<file path="src/rtl/ysyx_22040210_gshare_param_if.sv">
// Bundle of the gshare predictor's lookup, restore and training signals.
// The master modport is the core pipeline side; the slave modport is the predictor.
interface ysyx_22040210_gshare_param_if #(
  parameter int PC_W   = 32,
  parameter int HIST_W = 8,
  parameter int CNT_W  = 2
);
  logic              pred_req_i;
  logic [PC_W-1:0]   pred_pc_i;
  logic              btb_hit_i;
  logic              btb_uncond_i;
  logic              pred_taken_o;
  logic [CNT_W-1:0]  pred_cnt_o;
  logic [HIST_W-1:0] pred_hist_o;
  logic              init_busy_o;
  logic              restore_i;
  logic [HIST_W-1:0] restore_hist_i;
  logic              restore_taken_i;
  logic              upd_valid_i;
  logic [PC_W-1:0]   upd_pc_i;
  logic [HIST_W-1:0] upd_hist_i;
  logic              upd_taken_i;

  modport master (
    output pred_req_i, pred_pc_i, btb_hit_i, btb_uncond_i,
    output restore_i, restore_hist_i, restore_taken_i,
    output upd_valid_i, upd_pc_i, upd_hist_i, upd_taken_i,
    input  pred_taken_o, pred_cnt_o, pred_hist_o, init_busy_o
  );

  modport slave (
    input  pred_req_i, pred_pc_i, btb_hit_i, btb_uncond_i,
    input  restore_i, restore_hist_i, restore_taken_i,
    input  upd_valid_i, upd_pc_i, upd_hist_i, upd_taken_i,
    output pred_taken_o, pred_cnt_o, pred_hist_o, init_busy_o
  );
endinterface

</file>
<file path="src/rtl/ysyx_22040210_gshare_param.sv">
// Parametrised gshare direction predictor: PC^history indexed PHT of saturating
// counters, post-reset init sweep, and a 2-stage read-modify-write training pipe.
module ysyx_22040210_gshare_param #(
  parameter int PC_W     = 32,
  parameter int IDX_W    = 10,
  parameter int HIST_W   = 8,
  parameter int CNT_W    = 2,
  parameter int INIT_CNT = 1,
  parameter int HASH_EN  = 1
) (
  input  logic clk,
  input  logic rst,
  input  logic stall,
  input  logic flush,
  ysyx_22040210_gshare_param_if.slave bp
);
  localparam logic [0:0] ST_INIT = 1'b0;
  localparam logic [0:0] ST_RUN  = 1'b1;
  localparam int         DEPTH   = 1 << IDX_W;

  function automatic logic [IDX_W-1:0] idx_of(input logic [PC_W-1:0] pc,
                                               input logic [HIST_W-1:0] h);
    logic [IDX_W-1:0] base;
    base = pc[2 +: IDX_W];
    if (HASH_EN != 0) base = base ^ pc[2+IDX_W +: IDX_W];
    return base ^ IDX_W'(h);
  endfunction

  function automatic logic [CNT_W-1:0] sat_step(input logic [CNT_W-1:0] c, input logic t);
    if (t) return (&c) ? c : c + CNT_W'(1);
    return (|c) ? c - CNT_W'(1) : c;
  endfunction

  logic [CNT_W-1:0]  pht_q [0:DEPTH-1];
  logic [0:0]        state_q, state_d;
  logic [IDX_W-1:0]  sweep_idx_q, sweep_idx_d;
  logic [HIST_W-1:0] hist_q, hist_d;
  logic              u1_valid_q, u1_valid_d, u1_taken_q, u1_taken_d;
  logic [IDX_W-1:0]  u1_idx_q, u1_idx_d;
  logic              u2_valid_q, u2_valid_d;
  logic [IDX_W-1:0]  u2_idx_q, u2_idx_d;
  logic [CNT_W-1:0]  u2_cnt_q, u2_cnt_d;

  logic              run;
  logic [HIST_W-1:0] restore_val, lk_hist;
  logic [CNT_W-1:0]  lk_cnt, u1_cnt;
  logic              pred_taken;
  logic              pht_we;
  logic [IDX_W-1:0]  pht_waddr;
  logic [CNT_W-1:0]  pht_wdata;
  logic              unused_bits;

  assign unused_bits = ^{bp.pred_pc_i, bp.upd_pc_i, bp.restore_hist_i[HIST_W-1]};
  assign run         = (state_q == ST_RUN);
  assign restore_val = {bp.restore_hist_i[HIST_W-2:0], bp.restore_taken_i};

  // Lookup bypasses only the restore load; the speculative shift depends on this
  // very prediction, so it cannot feed back into the same lookup.
  assign lk_hist = bp.restore_i ? restore_val : hist_q;
  assign lk_cnt  = pht_q[idx_of(bp.pred_pc_i, lk_hist)];
  assign pred_taken = run & (lk_cnt[CNT_W-1] | (bp.btb_hit_i & bp.btb_uncond_i));

  assign bp.pred_taken_o = pred_taken;
  assign bp.pred_cnt_o   = run ? lk_cnt : '0;
  assign bp.pred_hist_o  = lk_hist;
  assign bp.init_busy_o  = ~run;

  // U2 result forwarded so back-to-back updates to one entry accumulate.
  assign u1_cnt = (u2_valid_q && (u2_idx_q == u1_idx_q)) ? u2_cnt_q : pht_q[u1_idx_q];

  always_comb begin
    state_d     = state_q;
    sweep_idx_d = sweep_idx_q;
    hist_d      = hist_q;
    if (!run) begin
      sweep_idx_d = sweep_idx_q + IDX_W'(1);
      if (&sweep_idx_q) state_d = ST_RUN;
    end
    if (bp.restore_i)
      hist_d = restore_val;
    else if (run && bp.pred_req_i && bp.btb_hit_i && !stall && !flush)
      hist_d = {hist_q[HIST_W-2:0], pred_taken};
    u1_valid_d = run & bp.upd_valid_i;
    u1_idx_d   = idx_of(bp.upd_pc_i, bp.upd_hist_i);
    u1_taken_d = bp.upd_taken_i;
    u2_valid_d = u1_valid_q;
    u2_idx_d   = u1_idx_q;
    u2_cnt_d   = sat_step(u1_cnt, u1_taken_q);
  end

  always_ff @(posedge clk) begin
    if (rst) begin
      state_q     <= ST_INIT;
      sweep_idx_q <= '0;
      hist_q      <= '0;
      u1_valid_q  <= 1'b0;
      u1_idx_q    <= '0;
      u1_taken_q  <= 1'b0;
      u2_valid_q  <= 1'b0;
      u2_idx_q    <= '0;
      u2_cnt_q    <= '0;
    end else begin
      state_q     <= state_d;
      sweep_idx_q <= sweep_idx_d;
      hist_q      <= hist_d;
      u1_valid_q  <= u1_valid_d;
      u1_idx_q    <= u1_idx_d;
      u1_taken_q  <= u1_taken_d;
      u2_valid_q  <= u2_valid_d;
      u2_idx_q    <= u2_idx_d;
      u2_cnt_q    <= u2_cnt_d;
    end
  end

  // Single write port: the init sweep owns it until RUN, then the U2 stage.
  assign pht_we    = !rst && (!run || u2_valid_q);
  assign pht_waddr = run ? u2_idx_q : sweep_idx_q;
  assign pht_wdata = run ? u2_cnt_q : CNT_W'(INIT_CNT);

  always_ff @(posedge clk) begin
    if (pht_we) pht_q[pht_waddr] <= pht_wdata;
  end
endmodule

</file>
<file path="src/flat_wrapper.sv">
// flat-port wrapper written by rule: the top's interface ports become plain ports
module ysyx_22040210_gshare_param_flat 
#(
  parameter int PC_W     = 32,
  parameter int IDX_W    = 10,
  parameter int HIST_W   = 8,
  parameter int CNT_W    = 2,
  parameter int INIT_CNT = 1,
  parameter int HASH_EN  = 1
)
  (clk, rst, stall, flush, bp_pred_req_i, bp_pred_pc_i, bp_btb_hit_i, bp_btb_uncond_i, bp_restore_i, bp_restore_hist_i, bp_restore_taken_i, bp_upd_valid_i, bp_upd_pc_i, bp_upd_hist_i, bp_upd_taken_i, bp_pred_taken_o, bp_pred_cnt_o, bp_pred_hist_o, bp_init_busy_o);
  ysyx_22040210_gshare_param_if #(.PC_W(PC_W), .HIST_W(HIST_W), .CNT_W(CNT_W)) bp_i ();
  input  logic clk;
  input  logic rst;
  input  logic stall;
  input  logic flush;
  input wire logic [$bits(bp_i.pred_req_i)-1:0] bp_pred_req_i;
  input wire logic [$bits(bp_i.pred_pc_i)-1:0] bp_pred_pc_i;
  input wire logic [$bits(bp_i.btb_hit_i)-1:0] bp_btb_hit_i;
  input wire logic [$bits(bp_i.btb_uncond_i)-1:0] bp_btb_uncond_i;
  input wire logic [$bits(bp_i.restore_i)-1:0] bp_restore_i;
  input wire logic [$bits(bp_i.restore_hist_i)-1:0] bp_restore_hist_i;
  input wire logic [$bits(bp_i.restore_taken_i)-1:0] bp_restore_taken_i;
  input wire logic [$bits(bp_i.upd_valid_i)-1:0] bp_upd_valid_i;
  input wire logic [$bits(bp_i.upd_pc_i)-1:0] bp_upd_pc_i;
  input wire logic [$bits(bp_i.upd_hist_i)-1:0] bp_upd_hist_i;
  input wire logic [$bits(bp_i.upd_taken_i)-1:0] bp_upd_taken_i;
  output wire logic [$bits(bp_i.pred_taken_o)-1:0] bp_pred_taken_o;
  output wire logic [$bits(bp_i.pred_cnt_o)-1:0] bp_pred_cnt_o;
  output wire logic [$bits(bp_i.pred_hist_o)-1:0] bp_pred_hist_o;
  output wire logic [$bits(bp_i.init_busy_o)-1:0] bp_init_busy_o;
  assign bp_i.pred_req_i = bp_pred_req_i;
  assign bp_i.pred_pc_i = bp_pred_pc_i;
  assign bp_i.btb_hit_i = bp_btb_hit_i;
  assign bp_i.btb_uncond_i = bp_btb_uncond_i;
  assign bp_i.restore_i = bp_restore_i;
  assign bp_i.restore_hist_i = bp_restore_hist_i;
  assign bp_i.restore_taken_i = bp_restore_taken_i;
  assign bp_i.upd_valid_i = bp_upd_valid_i;
  assign bp_i.upd_pc_i = bp_upd_pc_i;
  assign bp_i.upd_hist_i = bp_upd_hist_i;
  assign bp_i.upd_taken_i = bp_upd_taken_i;
  assign bp_pred_taken_o = bp_i.pred_taken_o;
  assign bp_pred_cnt_o = bp_i.pred_cnt_o;
  assign bp_pred_hist_o = bp_i.pred_hist_o;
  assign bp_init_busy_o = bp_i.init_busy_o;
  ysyx_22040210_gshare_param #(.PC_W(PC_W), .IDX_W(IDX_W), .HIST_W(HIST_W), .CNT_W(CNT_W), .INIT_CNT(INIT_CNT), .HASH_EN(HASH_EN)) u_core (.clk(clk), .rst(rst), .stall(stall), .flush(flush), .bp(bp_i));
endmodule
</file>
<file path="config.mk">
export PLATFORM = asap7
export DESIGN_NAME = ysyx_22040210_gshare_param_flat
export DESIGN_NICKNAME = d
export VERILOG_FILES = /design/src/rtl/ysyx_22040210_gshare_param_if.sv /design/src/rtl/ysyx_22040210_gshare_param.sv /design/src/flat_wrapper.sv
export SDC_FILE = /design/constraint.sdc
export NUM_CORES = 2
export LEC_CHECK = 0
export BUFFER_PORTS_ARGS = -buffer_cell BUFx2_ASAP7_75t_R
export CAP_MARGIN = 5
export CORE_MARGIN = 1
export CORE_UTILIZATION = 55
export CORNER = TC
export DETAILED_ROUTE_END_ITERATION = 6
export PLACE_DENSITY = 0.83
export SETUP_SLACK_MARGIN = 40.0
export SKIP_LAST_GASP = 1
export SYNTH_ARGS = -nofsm -noshare
export SYNTH_HDL_FRONTEND = slang
export SYNTH_SLANG_ARGS = --single-unit
</file>
<file path="constraint.sdc">
# times in ps, capacitances in fF
create_clock -name clk -period 720 [get_ports clk]
set_input_delay 36 -clock clk [delete_from_list [all_inputs] [get_ports clk]]
set_output_delay 36 -clock clk [all_outputs]
set_load 5 [all_outputs]
</file>
==> report_table.html <==
<table>
<tr><th>Metric</th><th>Value</th></tr>
<tr><th colspan="2">Run status</th></tr>
<tr><td>Result of the run</td><td>finished with violations</td></tr>
<tr><td>Violated checks</td><td>max-slew violations, negative setup slack</td></tr>
<tr><th colspan="2">Detailed routing</th></tr>
<tr><td>Iteration-0 DRC Markers</td><td>just over 6000</td></tr>
<tr><td>Antenna Nets Post-Route</td><td>0</td></tr>
<tr><td>DR vias/cell</td><td>between 10 and 15</td></tr>
<tr><td>DR pass1 iterations</td><td>6</td></tr>
<tr><td>Routed wire length</td><td>around 60 mm</td></tr>
<tr><td>Average wire length per cell after detail routing</td><td>~3.7 um</td></tr>
<tr><td>Routed via count</td><td>approximately 160k</td></tr>
<tr><td>Residual DRC count</td><td>0</td></tr>
<tr><th colspan="2">Synthesis</th></tr>
<tr><td>Post-synth top flop</td><td>DFFHQNx1_ASAP7_75t_R</td></tr>
<tr><td>Most frequent cell after synthesis</td><td>AND3x1_ASAP7_75t_R</td></tr>
<tr><td>Portion of synthesized cell area occupied by the leading cell type</td><td>between 30% and 40%</td></tr>
<tr><td>Main combinational cell family by area after synthesis</td><td>compound AO/OA/AOI/OAI gates</td></tr>
<tr><td>Distinct cell type count after synthesis</td><td>45</td></tr>
<tr><td>Post-synthesis simple-gate area fraction</td><td>between 20% and 30%</td></tr>
<tr><td>Sequential cell area fraction in the yosys report</td><td>a little under a third</td></tr>
<tr><td>Complex-gate fraction of the synthesized area</td><td>32.37%</td></tr>
<tr><td>Net count after synthesis</td><td>around 16000</td></tr>
<tr><td>Yosys warnings</td><td>1</td></tr>
<tr><td>Area of the mapped netlist</td><td>slightly below 2000 um^2</td></tr>
<tr><td>Commonest cells in the netlist</td><td>3202 x AND3x1_ASAP7_75t_R, 2227 x AOI21x1_ASAP7_75t_R, 2092 x DFFHQNx1_ASAP7_75t_R, 1862 x BUFx2_ASAP7_75t_R, 1599 x NAND2x1_ASAP7_75t_R</td></tr>
<tr><td>Cell count after synthesis</td><td>16090</td></tr>
<tr><td>Share of flip-flops with an asynchronous set or reset</td><td>0%</td></tr>
<tr><td>FF+latch count, synth</td><td>2092</td></tr>
<tr><td>Cells taking the most area after synthesis</td><td>DFFHQNx1_ASAP7_75t_R 31%, AND3x1_ASAP7_75t_R 14%, AOI21x1_ASAP7_75t_R 13%</td></tr>
<tr><td>Fraction of the mapped netlist area in adder cells</td><td>0.01353%</td></tr>
<tr><td>Mapped Avg Cell Area</td><td>0.1206 um^2</td></tr>
<tr><td>Share of the synthesized netlist area taken by xor and xnor gates</td><td>0.4141%</td></tr>
<tr><td>Synth area leader</td><td>DFFHQNx1_ASAP7_75t_R</td></tr>
<tr><th colspan="2">Critical path</th></tr>
<tr><td>CP Max Fanout</td><td>38</td></tr>
<tr><td>Buffer and inverter count on the worst path</td><td>4</td></tr>
<tr><td>Cells traversed along the worst timing path</td><td>NOR2x2 &gt; OR3x2 &gt; BUFx6f &gt; NAND2x1 &gt; BUFx10 &gt; NAND2x2 &gt; BUFx4f &gt; OA22x2 &gt; AO21x1 &gt; AO33x2 &gt; OR2x2 &gt; AO32x1 &gt; OR4x1 &gt; AND3x4 &gt; NAND2x1 &gt; BUFx3</td></tr>
<tr><td>CP max-delay cell</td><td>DFFHQNx1_ASAP7_75t_R</td></tr>
<tr><td>Nature of the critical path startpoint</td><td>flop</td></tr>
<tr><td>Crit-path max cell delay</td><td>approximately 64 ps</td></tr>
<tr><td>Data required time at the worst endpoint</td><td>just under 700 ps</td></tr>
<tr><td>Crit path depth</td><td>16</td></tr>
<tr><td>Critical path arrival</td><td>between 700 and 800 ps</td></tr>
<tr><td>Depth of the worst register-to-register path</td><td>14</td></tr>
<tr><td>Most repeated library cell on the critical path</td><td>NAND2x1_ASAP7_75t_R</td></tr>
<tr><td>Type of element capturing the critical path</td><td>output pin</td></tr>
<tr><td>Kind of cell with the highest combined delay on the critical path</td><td>simple AND/OR/NAND/NOR gates</td></tr>
<tr><td>Critical path class</td><td>reg2out</td></tr>
<tr><th colspan="2">Global route</th></tr>
<tr><td>First-pass GRT wire length</td><td>83.36 mm</td></tr>
<tr><td>Overflow left after global routing</td><td>0</td></tr>
<tr><td>Total global routing track utilization</td><td>~18%</td></tr>
<tr><td>Maximum number of pins on one net before global-route repair</td><td>about 170</td></tr>
<tr><td>Number of global-route vias before repair</td><td>roughly 140k</td></tr>
<tr><th colspan="2">Job</th></tr>
<tr><td>Count of max-cap constraint violations</td><td>0</td></tr>
<tr><th colspan="2">Clock tree</th></tr>
<tr><td>H-Tree Level Count</td><td>3</td></tr>
<tr><td>Sink Count</td><td>~2100</td></tr>
<tr><td>Buffer cell driving the clock tree root</td><td>BUFx16f_ASAP7_75t_R</td></tr>
<tr><td>CTS max path bufs</td><td>4</td></tr>
<tr><td>Inserted Clock Buffers</td><td>~120</td></tr>
<tr><td>Insertion delay of the later-clocked pin in the worst-skew pair</td><td>approximately 140 ps</td></tr>
<tr><td>Clock tree from TritonCTS</td><td>built</td></tr>
<tr><td>Clock transition at the register clock pins on the worst setup and hold paths after CTS</td><td>between 20 and 25 ps</td></tr>
<tr><th colspan="2">Power</th></tr>
<tr><td>Power per unit of standard cell area</td><td>between 4000 and 5000 nW/um^2</td></tr>
<tr><td>Peak supply drop</td><td>just over 0.005 V</td></tr>
<tr><td>Leakage power</td><td>about 2000 nW</td></tr>
<tr><th colspan="2">STA</th></tr>
<tr><td>Least-Margin Pin Slew</td><td>approximately 360 ps</td></tr>
<tr><td>Setup repair after global routing missed its margin</td><td>yes</td></tr>
<tr><td>Count of final setup violators</td><td>3</td></tr>
<tr><td>Achievable Freq</td><td>1287 MHz</td></tr>
<tr><td>Min cycle time layout</td><td>~800 ps</td></tr>
<tr><td>Total count of max-transition violations in the final report</td><td>75</td></tr>
<tr><td>Crit path setup slack, layout</td><td>-56.72 ps</td></tr>
<tr><td>Final Skew</td><td>21.55 ps</td></tr>
<tr><td>Normalized max-slew margin</td><td>-11.79%</td></tr>
<tr><td>Final period util</td><td>107.9%</td></tr>
<tr><td>Worst-case hold slack</td><td>~15 ps</td></tr>
<tr><td>Number of failing hold endpoints at the final stage</td><td>0</td></tr>
<tr><th colspan="2">Hold path</th></tr>
<tr><td>Worst hold path type</td><td>in2reg</td></tr>
<tr><td>Worst hold stages</td><td>6</td></tr>
<tr><th colspan="2">Cells and area</th></tr>
<tr><td>Fraction of the core area covered by cells at the end of the flow</td><td>56.59%</td></tr>
<tr><td>Area growth syn-to-layout</td><td>2.367%</td></tr>
<tr><td>Ratio of cells with drive above 1 in the final layout</td><td>around a fifth</td></tr>
<tr><td>Design Area, Final</td><td>between 1500 and 2000 um^2</td></tr>
<tr><td>Final nets</td><td>between 15000 and 20000</td></tr>
<tr><td>Number of diodes</td><td>0</td></tr>
<tr><th colspan="2">Floorplan</th></tr>
<tr><td>Boundary pin count</td><td>about 100</td></tr>
<tr><td>Die outline area</td><td>about 3800 um^2</td></tr>
<tr><td>Vert. Die Dim</td><td>a little over 60 um</td></tr>
<tr><td>Starting density of the core</td><td>55.28%</td></tr>
<tr><td>Area of the core</td><td>3509 um^2</td></tr>
<tr><td>Overall die width</td><td>between 60 and 70 um</td></tr>
<tr><td>Standard-cell rows</td><td>approximately 220</td></tr>
<tr><th colspan="2">Placement</th></tr>
<tr><td>Global placement routability congestion</td><td>0.6233</td></tr>
<tr><td>Worst slack at placement</td><td>35.95 ps</td></tr>
<tr><td>Number of port buffers</td><td>77</td></tr>
<tr><td>Post-place instance area</td><td>approximately 1900 um^2</td></tr>
<tr><td>Hpwl dp</td><td>35.96 mm</td></tr>
</table>
[worst reg2reg max path, stage by stage (launching register included)]
cell	delay [ps]
DFFHQNx3_ASAP7_75t_R	99
BUFx6f_ASAP7_75t_R	56
BUFx10_ASAP7_75t_R	33
BUFx24_ASAP7_75t_R	58
OA211x2_ASAP7_75t_R	120
AO21x1_ASAP7_75t_R	24
AO221x1_ASAP7_75t_R	36
AO33x2_ASAP7_75t_R	41
OA21x2_ASAP7_75t_R	31
OA33x2_ASAP7_75t_R	52
NAND3x1_ASAP7_75t_R	28
AOI22x1_ASAP7_75t_R	20
AND2x2_ASAP7_75t_R	26
MAJx2_ASAP7_75t_R	29
NOR2x1_ASAP7_75t_R	10
[worst paths after layout]
check                       start                   end  slack (ps)
max reg2reg    u_core.u1_idx_q[0]    u_core.u2_cnt_q[0]          34
max              u_core.hist_q[0]       bp_pred_taken_o         -57
min              bp_upd_hist_i[7]    u_core.u1_idx_q[7]          15
min reg2reg  u_core.pht_q[922][1]  u_core.pht_q[922][1]          54
[cell usage in the layout, fill, tap and decap left out, drive strengths merged, types with 43 or more instances in the layout]
cell type  instances
OAI22             43
INV              471
AND2             672
NAND2           1601
OR2              123
OA21             154
OR3              384
OAI21             76
NOR2              45
BUF             1014
AO221            564
AOI21           2227
AO33              56
AO21            1302
OA211            926
AOI211            46
DFFHQN          2092
AND3            3203
OA22              48
[layout make-up]
class	instances	area, um^2
tap	659	19.22
fill	16710	1523
inverter	443	19.57
clock inverter	30	3.368
sequential	2092	610.2
clock buffer	184	63.41
timing repair buffer	830	99.54
multi-input combinational	11640	1171
[cell families after synthesis]
logic type | after synthesis
xor+xnor | 50
simple gates | 6077
fa+ha+maj | 2
flops | 2092
buf+inv | 2357
compound gates | 5510
[metal layers]
layer  share of wire, %  wire [um]  vias up  GRT usage [%]
M3                   47      27700    17580          35.53
M7                 0.12         72        -         0.1793
M6                 0.35        205       28         0.2074
M5                  4.7       2725      140          4.769
M1                    -          -    55780              -
M4                   21      12120     2074          7.565
M2                   27      15740    85040          38.43
[where the power goes]
| group | total, mW | switching, mW | internal (mW) |
|---|---|---|---|
| logic | 1.82 | 1.06 | 0.755 |
| registers | 3.47 | 0.0217 | 3.45 |
| clock network | 3.30 | 1.32 | 1.98 |
[metrics by stage]
step | std cells | total power [mW] | TNS [ps]
after CTS | 15870 | 8.495 | -123.2
after global routing | 15880 | 8.656 | -173.1
after floorplan | 16090 | 4.898 | 0
final | 15880 | 8.586 | -154.6
after global placement | 15450 | 5.238 | 0
after detailed placement | 15450 | 5.242 | 0
[repair_timing]
action                     in CTS  in global routing
hold buffers                  141                  0
hold endpoints to repair       35                  0
setup endpoints to repair       3                  5
setup buffers                  36                  4
cloned                         27                  3
pin swaps                      26                 18
gates resized for setup       187                 10
[state kept, by name, summed over array words and instances, names as in the netlist]
name and flops:
u_core.u1_idx_q 10, u_core.u2_valid_q 1, u_core.u1_valid_q 1, u_core.u2_cnt_q 2, u_core.run 1, u_core.hist_q 8
u_core.u2_idx_q 10, u_core.sweep_idx_q 10, u_core.u1_taken_q 1, u_core.pht_q 2048
Note: power is estimated with default switching activity, not from simulation.
